--- src/rtl/lsu_pkg.sv ---
`default_nettype none
// ============================================================================
// Module  : lsu_pkg
// Brief   : Shared funct3 encodings, FSM state type and sizing helper for the LSU
// Revision: 1.0
// ============================================================================
package lsu_pkg;

   localparam logic [2:0] F3_B  = 3'b000;
   localparam logic [2:0] F3_H  = 3'b001;
   localparam logic [2:0] F3_W  = 3'b010;
   localparam logic [2:0] F3_D  = 3'b011;
   localparam logic [2:0] F3_BU = 3'b100;
   localparam logic [2:0] F3_HU = 3'b101;
   localparam logic [2:0] F3_WU = 3'b110;

   localparam int MEM_BYTES_DEFAULT = 8192;

   typedef enum logic [2:0] {
      S_IDLE = 3'd0,
      S_RD   = 3'd1,
      S_CAP  = 3'd2,
      S_WR   = 3'd3,
      S_RESP = 3'd4
   } lsu_state_t;

   // Access width in bytes; the unsigned variants share the low two bits.
   function automatic logic [3:0] size_bytes(input logic [2:0] funct3);
      logic [3:0] sz;
      case (funct3[1:0])
         2'b00:   sz = 4'd1;
         2'b01:   sz = 4'd2;
         2'b10:   sz = 4'd4;
         default: sz = 4'd8;
      endcase
      return sz;
   endfunction

endpackage
`default_nettype wire

--- src/rtl/load_align.sv ---
`default_nettype none
// ============================================================================
// Module  : load_align
// Brief   : Selects the addressed lane of a doubleword and sign/zero-extends it
// Revision: 1.0
// ============================================================================
module load_align
   import lsu_pkg::*;
#(
   parameter int XLEN = 64
) (
   input  logic [XLEN-1:0] i_dword,
   input  logic [2:0]      i_offset,
   input  logic [2:0]      i_funct3,
   output logic [XLEN-1:0] o_result
);

   logic [XLEN-1:0] w_shifted;

   // Little-endian lanes: shifting right by the byte offset right-justifies the access.
   assign w_shifted = i_dword >> {i_offset, 3'b000};

   always_comb begin
      o_result = w_shifted;
      case (i_funct3)
         F3_B:    o_result = {{(XLEN-8){w_shifted[7]}},   w_shifted[7:0]};
         F3_H:    o_result = {{(XLEN-16){w_shifted[15]}}, w_shifted[15:0]};
         F3_W:    o_result = {{(XLEN-32){w_shifted[31]}}, w_shifted[31:0]};
         F3_BU:   o_result = {{(XLEN-8){1'b0}},           w_shifted[7:0]};
         F3_HU:   o_result = {{(XLEN-16){1'b0}},          w_shifted[15:0]};
         F3_WU:   o_result = {{(XLEN-32){1'b0}},          w_shifted[31:0]};
         default: o_result = w_shifted;
      endcase
   end

endmodule
`default_nettype wire

--- src/rtl/load_store_unit.sv ---
`default_nettype none
// ============================================================================
// Module  : load_store_unit
// Brief   : Single-outstanding load/store unit in front of a 64-bit data memory
// Revision: 1.0
// ============================================================================
module load_store_unit
   import lsu_pkg::*;
#(
   parameter int MEM_BYTES = MEM_BYTES_DEFAULT,
   parameter int XLEN      = 64
) (
   input  logic            clk,
   input  logic            reset,
   input  logic            req_valid,
   output logic            req_ready,
   input  logic            req_is_store,
   input  logic [2:0]      req_funct3,
   input  logic [XLEN-1:0] req_addr,
   input  logic [XLEN-1:0] req_wdata,
   output logic            resp_valid,
   output logic [XLEN-1:0] resp_rdata,
   output logic            resp_fault,
   output logic [XLEN-1:0] mem_address,
   output logic [XLEN-1:0] mem_writeData,
   output logic            mem_MemWrite,
   output logic            mem_MemRead,
   input  logic [XLEN-1:0] mem_readData
);

   localparam logic [XLEN-1:0] c_mem_limit = XLEN'(MEM_BYTES);

   lsu_state_t      r_state;
   logic            r_is_store;
   logic [2:0]      r_funct3;
   logic [2:0]      r_offset;
   logic [XLEN-1:0] r_wdata;
   logic            r_req_ready;
   logic            r_resp_valid;
   logic [XLEN-1:0] r_resp_rdata;
   logic            r_resp_fault;
   logic [XLEN-1:0] r_mem_address;
   logic [XLEN-1:0] r_mem_wdata;
   logic            r_mem_read;
   logic            r_mem_write;

   logic            w_bad_funct3;
   logic            w_misaligned;
   logic            w_out_of_range;
   logic            w_fault;
   logic            w_fire;
   logic [XLEN-1:0] w_aligned_addr;
   logic [3:0]      w_size;
   logic [7:0]      w_lane_mask;
   logic [XLEN-1:0] w_wdata_shifted;
   logic [XLEN-1:0] w_merged;
   logic [XLEN-1:0] w_load_data;

   // Acceptance-time checks, evaluated on the live request fields.
   always_comb begin
      w_bad_funct3 = (req_funct3 == 3'b111) || (req_is_store && req_funct3[2]);
      case (req_funct3[1:0])
         2'b00:   w_misaligned = 1'b0;
         2'b01:   w_misaligned = req_addr[0];
         2'b10:   w_misaligned = |req_addr[1:0];
         default: w_misaligned = |req_addr[2:0];
      endcase
   end

   assign w_out_of_range = (req_addr >= c_mem_limit);
   assign w_fault        = w_bad_funct3 || w_misaligned || w_out_of_range;
   assign w_fire         = req_valid && r_req_ready;
   assign w_aligned_addr = {req_addr[XLEN-1:3], 3'b000};

   // Read-modify-write merge: store bytes replace only the addressed lanes.
   assign w_size          = size_bytes(r_funct3);
   assign w_lane_mask     = 8'((16'd1 << w_size) - 16'd1) << r_offset;
   assign w_wdata_shifted = r_wdata << {r_offset, 3'b000};

   genvar k;
   generate
      for (k = 0; k < 8; k++) begin : g_merge_lane
         assign w_merged[8*k +: 8] = w_lane_mask[k] ? w_wdata_shifted[8*k +: 8]
                                                    : mem_readData[8*k +: 8];
      end
   endgenerate

   load_align #(
      .XLEN (XLEN)
   ) u_load_align (
      .i_dword  (mem_readData),
      .i_offset (r_offset),
      .i_funct3 (r_funct3),
      .o_result (w_load_data)
   );

   always_ff @(posedge clk or posedge reset) begin
      if (reset) begin
         r_state       <= S_IDLE;
         r_is_store    <= 1'b0;
         r_funct3      <= 3'b000;
         r_offset      <= 3'b000;
         r_wdata       <= '0;
         r_req_ready   <= 1'b1;
         r_resp_valid  <= 1'b0;
         r_resp_rdata  <= '0;
         r_resp_fault  <= 1'b0;
         r_mem_address <= '0;
         r_mem_wdata   <= '0;
         r_mem_read    <= 1'b0;
         r_mem_write   <= 1'b0;
      end else begin
         case (r_state)
            S_IDLE: begin
               if (w_fire) begin
                  r_is_store  <= req_is_store;
                  r_funct3    <= req_funct3;
                  r_offset    <= req_addr[2:0];
                  r_wdata     <= req_wdata;
                  r_req_ready <= 1'b0;
                  if (w_fault) begin
                     r_state      <= S_RESP;
                     r_resp_valid <= 1'b1;
                     r_resp_fault <= 1'b1;
                     r_resp_rdata <= '0;
                  end else if (req_is_store && (req_funct3 == F3_D)) begin
                     // Full doubleword store needs no read of the old contents.
                     r_state       <= S_WR;
                     r_mem_write   <= 1'b1;
                     r_mem_address <= w_aligned_addr;
                     r_mem_wdata   <= req_wdata;
                  end else begin
                     r_state       <= S_RD;
                     r_mem_read    <= 1'b1;
                     r_mem_address <= w_aligned_addr;
                  end
               end
            end
            S_RD: begin
               r_mem_read <= 1'b0;
               r_state    <= S_CAP;
            end
            S_CAP: begin
               if (r_is_store) begin
                  r_state     <= S_WR;
                  r_mem_write <= 1'b1;
                  r_mem_wdata <= w_merged;
               end else begin
                  r_state      <= S_RESP;
                  r_resp_valid <= 1'b1;
                  r_resp_rdata <= w_load_data;
                  r_resp_fault <= 1'b0;
               end
            end
            S_WR: begin
               r_mem_write  <= 1'b0;
               r_state      <= S_RESP;
               r_resp_valid <= 1'b1;
               r_resp_rdata <= '0;
               r_resp_fault <= 1'b0;
            end
            S_RESP: begin
               r_resp_valid <= 1'b0;
               r_req_ready  <= 1'b1;
               r_state      <= S_IDLE;
            end
            default: begin
               r_state      <= S_IDLE;
               r_req_ready  <= 1'b1;
               r_resp_valid <= 1'b0;
               r_mem_read   <= 1'b0;
               r_mem_write  <= 1'b0;
            end
         endcase
      end
   end

   assign req_ready     = r_req_ready;
   assign resp_valid    = r_resp_valid;
   assign resp_rdata    = r_resp_rdata;
   assign resp_fault    = r_resp_fault;
   assign mem_address   = r_mem_address;
   assign mem_writeData = r_mem_wdata;
   assign mem_MemWrite  = r_mem_write;
   assign mem_MemRead   = r_mem_read;

endmodule
`default_nettype wire
--- config.mk ---
export PLATFORM = ihp-sg13g2
export DESIGN_NAME = load_store_unit
export DESIGN_NICKNAME = d
export VERILOG_FILES = /design/src/rtl/lsu_pkg.sv /design/src/rtl/load_align.sv /design/src/rtl/load_store_unit.sv
export SDC_FILE = /design/constraint.sdc
export NUM_CORES = 1
export LEC_CHECK = 0
export ABC_CLOCK_PERIOD_IN_PS = 9300
export BUFFER_PORTS_ARGS = -buffer_cell sg13g2_buf_2
export CAP_MARGIN = 5
export CORE_UTILIZATION = 60
export DETAILED_ROUTE_END_ITERATION = 10
export PLACE_DENSITY = 0.95
export SLEW_MARGIN = 20
export SYNTH_ARGS = -nofsm -noshare
export SYNTH_HDL_FRONTEND = slang
export SYNTH_SLANG_ARGS = --single-unit
export TNS_END_PERCENT = 10
--- constraint.sdc ---
create_clock -name clk -period 9.3 [get_ports clk]
set_clock_uncertainty 0.05 [all_clocks]
set_input_delay 2.325 -clock clk [delete_from_list [all_inputs] [get_ports clk]]
set_output_delay 2.325 -clock clk [all_outputs]
set_load 0.02 [all_outputs]
==> out/results.txt, run 1 <==
The number of detailed-route iterations in the first pass was 5. Registers take 13100 sq um. The average instance area after synthesis works out to 20.3 sq um. The summed instance area of the synthesized netlist was 27700 sq um. For the number of buffers inserted to repair setup after CTS, the log shows 0. Per report_power, the sequential group accounts for 43.3% of the total. The run gives 0 as the initial antenna violation count.

The classification of the worst setup path was primary input to register. On the final layout, the worst hold slack is 0.218 ns. For the placed instance area, the log shows 30800 sq um. The longest clock path from root to sink contains 3 buffers.

STA classifies the critical path endpoint as a register. The cell sitting at the root of the clock tree is a buf_8. The logs give 33.5% for the share of power burned in combinational logic and 61.1% for the effective utilization at floorplan. For the post-route standard cell area excluding fillers, the log shows 32800 sq um.

The simple-gate portion of the synthesized area is 9.76%, and the clock network latency to the later pin of the worst-skew pair is 0.31 ns. For this run, global-route usage on Metal3 was measured as 24.3%. The number of hold violations in the final report was 0; the Metal4 usage in global routing was 1.72%. The floorplan has 56 rows. For the net switching component of the power, the log shows 1.28 mW. The tools report the layout filler cell count as 1820. In the final layout, the multi-input gates occupy 12600 sq um. Counting flops and latches in the post-synthesis netlist gives 268. The number of buffers inserted during clock tree synthesis is 43, and the cell internal power dissipation is 3.23 mW. The tool flagged a number of max-cap violations equal to 0. Dividing the detail-routed via count by the number of cells gives 7.35. The depth of the worst register-to-register path works out to 11. The worst-path cell with the longest stage delay is buf_1. In this run the horizontal extent of the chip is 250 microns. Summed over all nets, the half-perimeter wirelength after detailed placement is 62.8 mm.

The area of the placeable core is 45400 sq um. The power density relative to cell area was 138 nW/um^2. The run gives 1368 as the post-synthesis cell count.

The tools report the sink of the worst hold path as mem_address[48]. The run gives 37.5% as the Metal2 routing resource usage after global routing. The first-iteration detailed-routing DRC count was 1224. Total of cells resized after clock tree synthesis: 0. STA puts the critical path data required time at 9.44 ns. The remaining design rule violation count was 0. Internal reg-to-reg setup slack: 6.54 ns.

For this design, the CTS-stage hold fixing added 0 buffers. The post-route clock period utilization is 49.1%. The run finished with clean final reports. For the final routed database, the setup TNS stands at 0 ns. After synthesis, the share of cell area in mux cells is 24.6%.

The capture point of the worst reg-to-reg path was resp_rdata[13]. Number of max-slew violations in the final report: 0. The worst register-to-register path begins at r_offset[0].

The leakage power figure came out at 1070 nW. The boundary pin count is 396, and the buffers plus inverters on the worst setup path is 6. Among cell families on the critical path, the largest total delay comes from buffers and inverters. Layer with the highest usage after global routing: Metal2.

Shortest clock period the worst path allows after layout: 4.57 ns. The signal on the critical path passes through buf_2 > nor4_2 > nand4_1 > nor2_1 > nand4_1 > o21ai_1 > buf_1 > buf_1 > buf_1 > buf_1 > buf_1 > mux2_1. The logs give 1 for the number of warnings reported in the yosys synthesis log and 47.3% for the post-synthesis sequential area ratio. The most repeated library cell on the critical path was buf_1.

Count of different cell masters after synthesis: 33. In this design, the stage delay of the slowest critical-path cell is 0.26 ns. The repair_antennas step left the layout with diodes totalling 0.

For this run, the post-layout net count is 2047. The first global-routing pass estimated 109 mm of wire. After detailed routing, the average wire length per cell comes to 41.4 microns. Setup violations remaining at the end of the flow were counted as 0. The number of global-route vias before repair was 13296.

Leading area contributor after synthesis: dfrbpq_1. The xor-xnor portion of the synthesized cell area works out to 0%. Sorting the synthesized cells by how often they occur yields mux2_1 (292), dfrbpq_1 (268), o21ai_1 (107). At the end of routability-driven placement, the weighted congestion stood at 0.604.

The tools report the worst relative slew slack as 73.5%. Summed over its instances, the top area cell type makes up 47.3% of the synthesized netlist area. Of the total power, the share spent switching nets is 28.4%. The detail route stage leaves a number of antenna-violating nets equal to 0. Cell depth of the worst min-delay path: 1. Max-fanout violation count: 0. The run gives 0 as the remaining global-route overflow.

Yosys instantiated no cell more often than mux2_1. The synthesized netlist devotes 11.1% of its cell area to compound gates. In this run the most critical hold path is launched from mem_address[48]. The area growth from synthesis to layout is 18.2%. The global-route usage over all layers was 15.5%.

The flow inserted 0 tap cells. The die span in y came out at 250 microns. The post-CTS clock slew at the launch and capture registers of the worst setup and hold paths was 0.02 ns. Setup repair after global routing left no endpoint under its margin.

The worst setup path is launched from a primary input. The largest vdd supply drop is 0.00272 V. Path class of the lowest-slack min-delay path: register to register.

At the pin with the least slew margin, the transition time is 0.664 ns. The number of port buffers was 392; the share of post-route cells with drive strength above 1 was 25.1%. Yosys attributes the largest share of cell area to dfrbpq_1 (47%), mux2_1 (19%), mux4_1 (5.5%), o21ai_1 (3.5%), and2_1 (3.0%).

The number of sinks on the clock net is 268, and the floorplan die area is 62500 sq um. Based on the critical path, the design can be clocked at up to 0.219 GHz. After detailed routing, the total wire length is 76.7 mm.

The maximum number of pins on one net before global-route repair was 9. TritonCTS built the clock tree. The tools report the level count of the clock H-tree as 3. At the worst endpoint, the arrival time is 4.70 ns. In this run, the clock network consumes 23.2% of the power. In the synthesized netlist the dominant register cell turns out to be dfrbpq_1.

The largest fanout on the critical path is 8. The routed layout has 13623 vias. The largest family of logic cells by synthesized area was multiplexers.
[metal layers]
layer / wire [microns] / vias up
Metal4: 6560 / 14
Metal3: 34000 / 907
Metal2: 35900 / 6559
Metal5: 198 / -
Metal1: - / 6143
[worst register-to-register path: stages (launching register included)]
cell	delay [ns]
dfrbpq_1	0.28
buf_1	0.23
buf_1	0.25
buf_1	0.23
buf_1	0.20
buf_1	0.23
buf_1	0.36
mux4_1	0.32
and2_1	0.09
a21oi_1	0.12
o21ai_1	0.12
a21o_1	0.15
[layout make-up]
class | count | share of cell area, %
sequential | 268 | 40.0
tie | 3 | 0.0664
clock buffer | 49 | 6.18
inverter | 23 | 0.409
clock inverter | 1 | 0.0332
multi-input combinational | 934 | 38.4
timing repair buffer | 575 | 14.9
[worst max path at each step]
stage / startpoint / depth (start not counted) / end
after floorplan: reset / 1 / mem_MemRead
after global placement: req_funct3[2] / 12 / mem_writeData[46]
after detailed placement: req_addr[15] / 12 / mem_writeData[43]
after CTS: req_addr[15] / 12 / mem_writeData[43]
after global routing: req_addr[15] / 12 / mem_writeData[43]
final: req_addr[15] / 12 / mem_writeData[43]
[flip-flops by register name, indices dropped and copies added (netlist names), 3 cells and up]
signal / count
r_wdata: 64
r_offset: 3
r_funct3: 3
r_state: 3
resp_rdata: 64
mem_writeData: 64
mem_address: 61
[stage by stage]
step | instances | utilization, % | power, mW | worst slack [ns]
2_1_floorplan | 1370 | - | 3.10 | 2.19
3_3_place_gp | 1803 | 67.8 | 3.35 | 4.57
3_5_place_dp | 1803 | 67.8 | 3.40 | 4.43
4_1_cts | 1853 | 72.2 | 4.45 | 4.75
5_1_grt | 1853 | 72.2 | 4.63 | 4.60
6_report | 1853 | 72.2 | 4.51 | 4.73
[cell families (layout without fill, tap and decap cells)]
logic type	after synthesis	in the layout
AO/OA/AOI/OAI	301	301
multiplexers	332	332
other	1	3
AND/OR/NAND/NOR	301	301
flip-flops	268	268
buffers and inverters	165	648
[cells in the final DEF (no fill, tap or decap), drive strengths merged]
cell type and n:
nor3 13, nor2 43, nand3 12, nand2b 8
nor2b 16, nor4 14, dfrbpq 268, o21ai 107
nand2 86, or3 1, nand3b 2, a221oi 11
buf 624, mux2 292, a22oi 76, mux4 40
a21o 41, tielo 3, nand4 6, inv 24
a21oi 66, and2 93, or2 7
[power groups by stage]
stage	Clock, mW	Combinational, mW	Sequential [mW]
2_1_floorplan	0	1.19	1.92
6_report	1.05	1.51	1.95
3_3_place_gp	0	1.40	1.95
3_5_place_dp	0	1.44	1.96
5_1_grt	1.08	1.58	1.97
4_1_cts	1.04	1.46	1.95
Power figures use the tool's default switching activity.
==> run 2, diff against run 1 <==
ABC_CLOCK_PERIOD_IN_PS = 4300   (was 9300)
CORE_UTILIZATION = 55   (was 60)
PLACE_DENSITY = 0.94   (was 0.95)
clock period = 4.3 ns   (was 9.3 ns; I/O delays follow)
==> out/results.txt, run 2 (synthesized netlist as in run 1, its figures left out) <==
TritonCTS built the clock tree. The logs give 78.6 mm (+2.5%) for the total wire length after detailed routing and 0 (unchanged) for the number of max-capacitance violations reported. The worst-path cell with the longest stage delay was buf_1. The total via count after detailed routing came out at 13675 (+0.38%).

Largest fanout on the critical path: 8 (unchanged). The aggregate negative setup slack came out at 0 ns (unchanged). The per-cell routed wire length was 42.4 microns (+2.5%). The share of post-route cells with drive strength above 1 is 25.3% (+0.16 points), and the routed length on Metal3 is 34.5 mm (+1.3%). The effective utilization at floorplan came out at 55.5% (-5.6 points). Buffer cell driving the clock tree root: buf_8. The run gives 0 (unchanged) as the final-report setup violation count. The tools report the wire length on Metal4 as 6.81 mm (+3.8%).

For the number of cell rows, the log shows 59 (+5.4%). The layout filler cell count is 2284 (+25%). Setup repair after global routing left no endpoint under its margin. Die span in y: 260 microns (+3.8%). The number of antenna diodes was 0 (unchanged). The tools report the worst relative slew slack as 72.1% (-1.4 points). The largest vdd supply drop is 0.00747 V (+180%), and the first-pass GRT wire length is 112 mm (+2.6%). Number of detailed-route iterations in the first pass: 5 (unchanged). After detailed routing, no signal wire sits above Metal5.

The number of global-route vias before repair is 13195 (-0.76%), and the number of max-slew violations in the final report is 0 (unchanged). The width of the die was 260 microns (+3.8%). The top cell family by delay on the critical path is buffers and inverters. The post-CTS clock slew at the launch and capture registers of the worst setup and hold paths works out to 0.03 ns (about the same). The critical path required time came out at 4.44 ns (-5.00 ns). The peak per-stage delay on the critical path was 0.36 ns (+0.10 ns); the first-iteration detailed-routing DRC count was 1447 (+18%).

The worst setup path is of the primary input to register kind. The number of buffers inserted during clock tree synthesis came out at 43 (unchanged). The number of sinks on the clock net came out at 268 (unchanged). The slew at the pin closest to its max-slew limit is 0.699 ns (+0.0349 ns). Power density relative to cell area: 297 nW/um^2 (+120%).

Category of the worst setup path launch point: a primary input. The clock network latency to the later pin of the worst-skew pair is 0.31 ns (about the same). The logs give 1340 nW (+25%) for the leakage power figure and 67400 sq um (+7.8%) for the floorplan die area. The library cells used most frequently in the layout, excluding fill and tap cells, are buf_2 (394), mux2_1 (292), dfrbpq_1 (268).

The logs give 14.7% (-0.84 points) for the global-route usage over all layers and 37.1 mm (+3.3%) for the sum of routed wire segments on Metal2. The number of port buffers works out to 392 (unchanged). Leaving out fill and tap cells, the most frequent cell in the layout is buf_2. The total design power was 9.76 mW (+120%). The tools report the remaining global-route overflow as 0 (unchanged). Per-cell via count in the routed design: 7.38 (+0.38%). The run gives 3 (unchanged) as the maximum clock insertion buffer count. The global placement routability congestion was 0.611 (+1.0%); the post-route clock period utilization was 65.3%. The tools report the number of nets in the layout as 2047 (unchanged). The initial antenna violation count was 0 (unchanged).

The tools report the remaining design rule violation count as 0 (unchanged). The tools report the HPWL after detailed placement as 64.2 mm (+2.3%). The area of the placeable core was 50000 sq um (+10%). The buffers plus inverters on the worst setup path was 3 (-3); the max-fanout violation count was 0 (unchanged). The growth of design area from synthesis to finish was 18.3% (about the same). The critical path goes through buf_2 > nor4_2 > nand4_1 > nor3_2 > nand4_1 > o21ai_1 > buf_1 > buf_1 > mux2_1. The maximum number of pins on one net before global-route repair is 9 (unchanged). The worst setup path is captured at a register. The logs give 0.356 GHz for the achievable frequency and 0 (unchanged) for the total of cells resized after clock tree synthesis.

The boundary pin count was 396 (unchanged). The level count of the clock H-tree was 3 (unchanged). Path class of the lowest-slack min-delay path: register to register. The tools report the number of nets with antenna violations after detailed routing as 0 (unchanged). The worst path in the final design needs a cycle of 2.81 ns, including I/O delays and setup. The number of hold violations in the final report was 0 (unchanged); the number of buffers inserted to repair setup after CTS was 0 (unchanged). The total number of tap cells was 0 (unchanged). The flow ran to the end, and the final reports show no timing, DRC or antenna violations. The arrival time reported for the critical path endpoint was 2.94 ns (-1.76 ns); the quantity of hold-fixing buffers added after cts was 0 (unchanged).
==> run 2: cell count changes in the layout (fill, tap and decap cells not counted) <==
| cell | previous run | this run |
|---|---|---|
| buf_1 | 183 | 181 |
| buf_2 | 392 | 394 |
| inv_1 | 20 | 19 |
| inv_2 | 2 | 3 |
==> run 2: final cells by class <==
type	count	area (sq um)	area share (%)
flip-flops and latches	268	13100	40.0
inverters	23	136	0.415
multi-input cells	934	12600	38.4
clock buffers	49	2030	6.18
tie cells	3	21.8	0.0663
repair buffers	575	4890	14.9
clock inverters	1	10.9	0.0332
==> run 2: worst paths after layout <==
check                      slack (ns)       startpoint                end  depth (start not counted)
max in group asynchronous        2.16            reset     resp_rdata[30]                          6
max reg2reg                      1.65      r_offset[0]  mem_writeData[35]                         12
min                              0.22  mem_address[50]    mem_address[50]                          1
max                              1.49     req_addr[33]  mem_writeData[61]                          9
min reg2reg                      0.22  mem_address[50]    mem_address[50]                          1
min in group asynchronous        1.13            reset    mem_address[40]                          3
==> run 2: worst reg2reg max path, stage delays in order, from the launching register on <==
cell	delay [ns]
dfrbpq_1	0.27
buf_1	0.20
buf_1	0.20
buf_2	0.22
buf_2	0.18
buf_1	0.26
buf_1	0.30
mux2_1	0.25
a22oi_1	0.11
o21ai_1	0.08
mux2_1	0.18
mux2_1	0.13
mux2_1	0.11
==> run 2: metal layers <==
metal | up-vias | GRT usage, %
Metal2 | 6563 | 36.4
Metal4 | 44 | 1.04
Metal3 | 925 | 22.8
Metal5 | - | 0
Metal1 | 6143 | -
==> run 2: report_power, final <==
| part | internal (mW) | total, mW | switching [mW] |
|---|---|---|---|
| clock network | 1.50 | 2.27 | 0.763 |
| registers | 3.92 | 4.23 | 0.316 |
| logic | 1.57 | 3.26 | 1.69 |
==> run 2: metrics by stage <==
stage          worst slack [ns]  cell area [sq um]  std cells  hold WS [ns]  util [%]
5_1_grt                    1.40              32800       1853         0.231      65.6
4_1_cts                    1.52              32800       1853         0.222      65.6
3_5_place_dp               1.17              30800       1803         0.214      61.6
3_3_place_gp               1.29              30800       1803         0.213      61.6
2_1_floorplan             0.678              27800       1370         0.243         -
6_report                   1.49              32800       1853         0.218      65.6
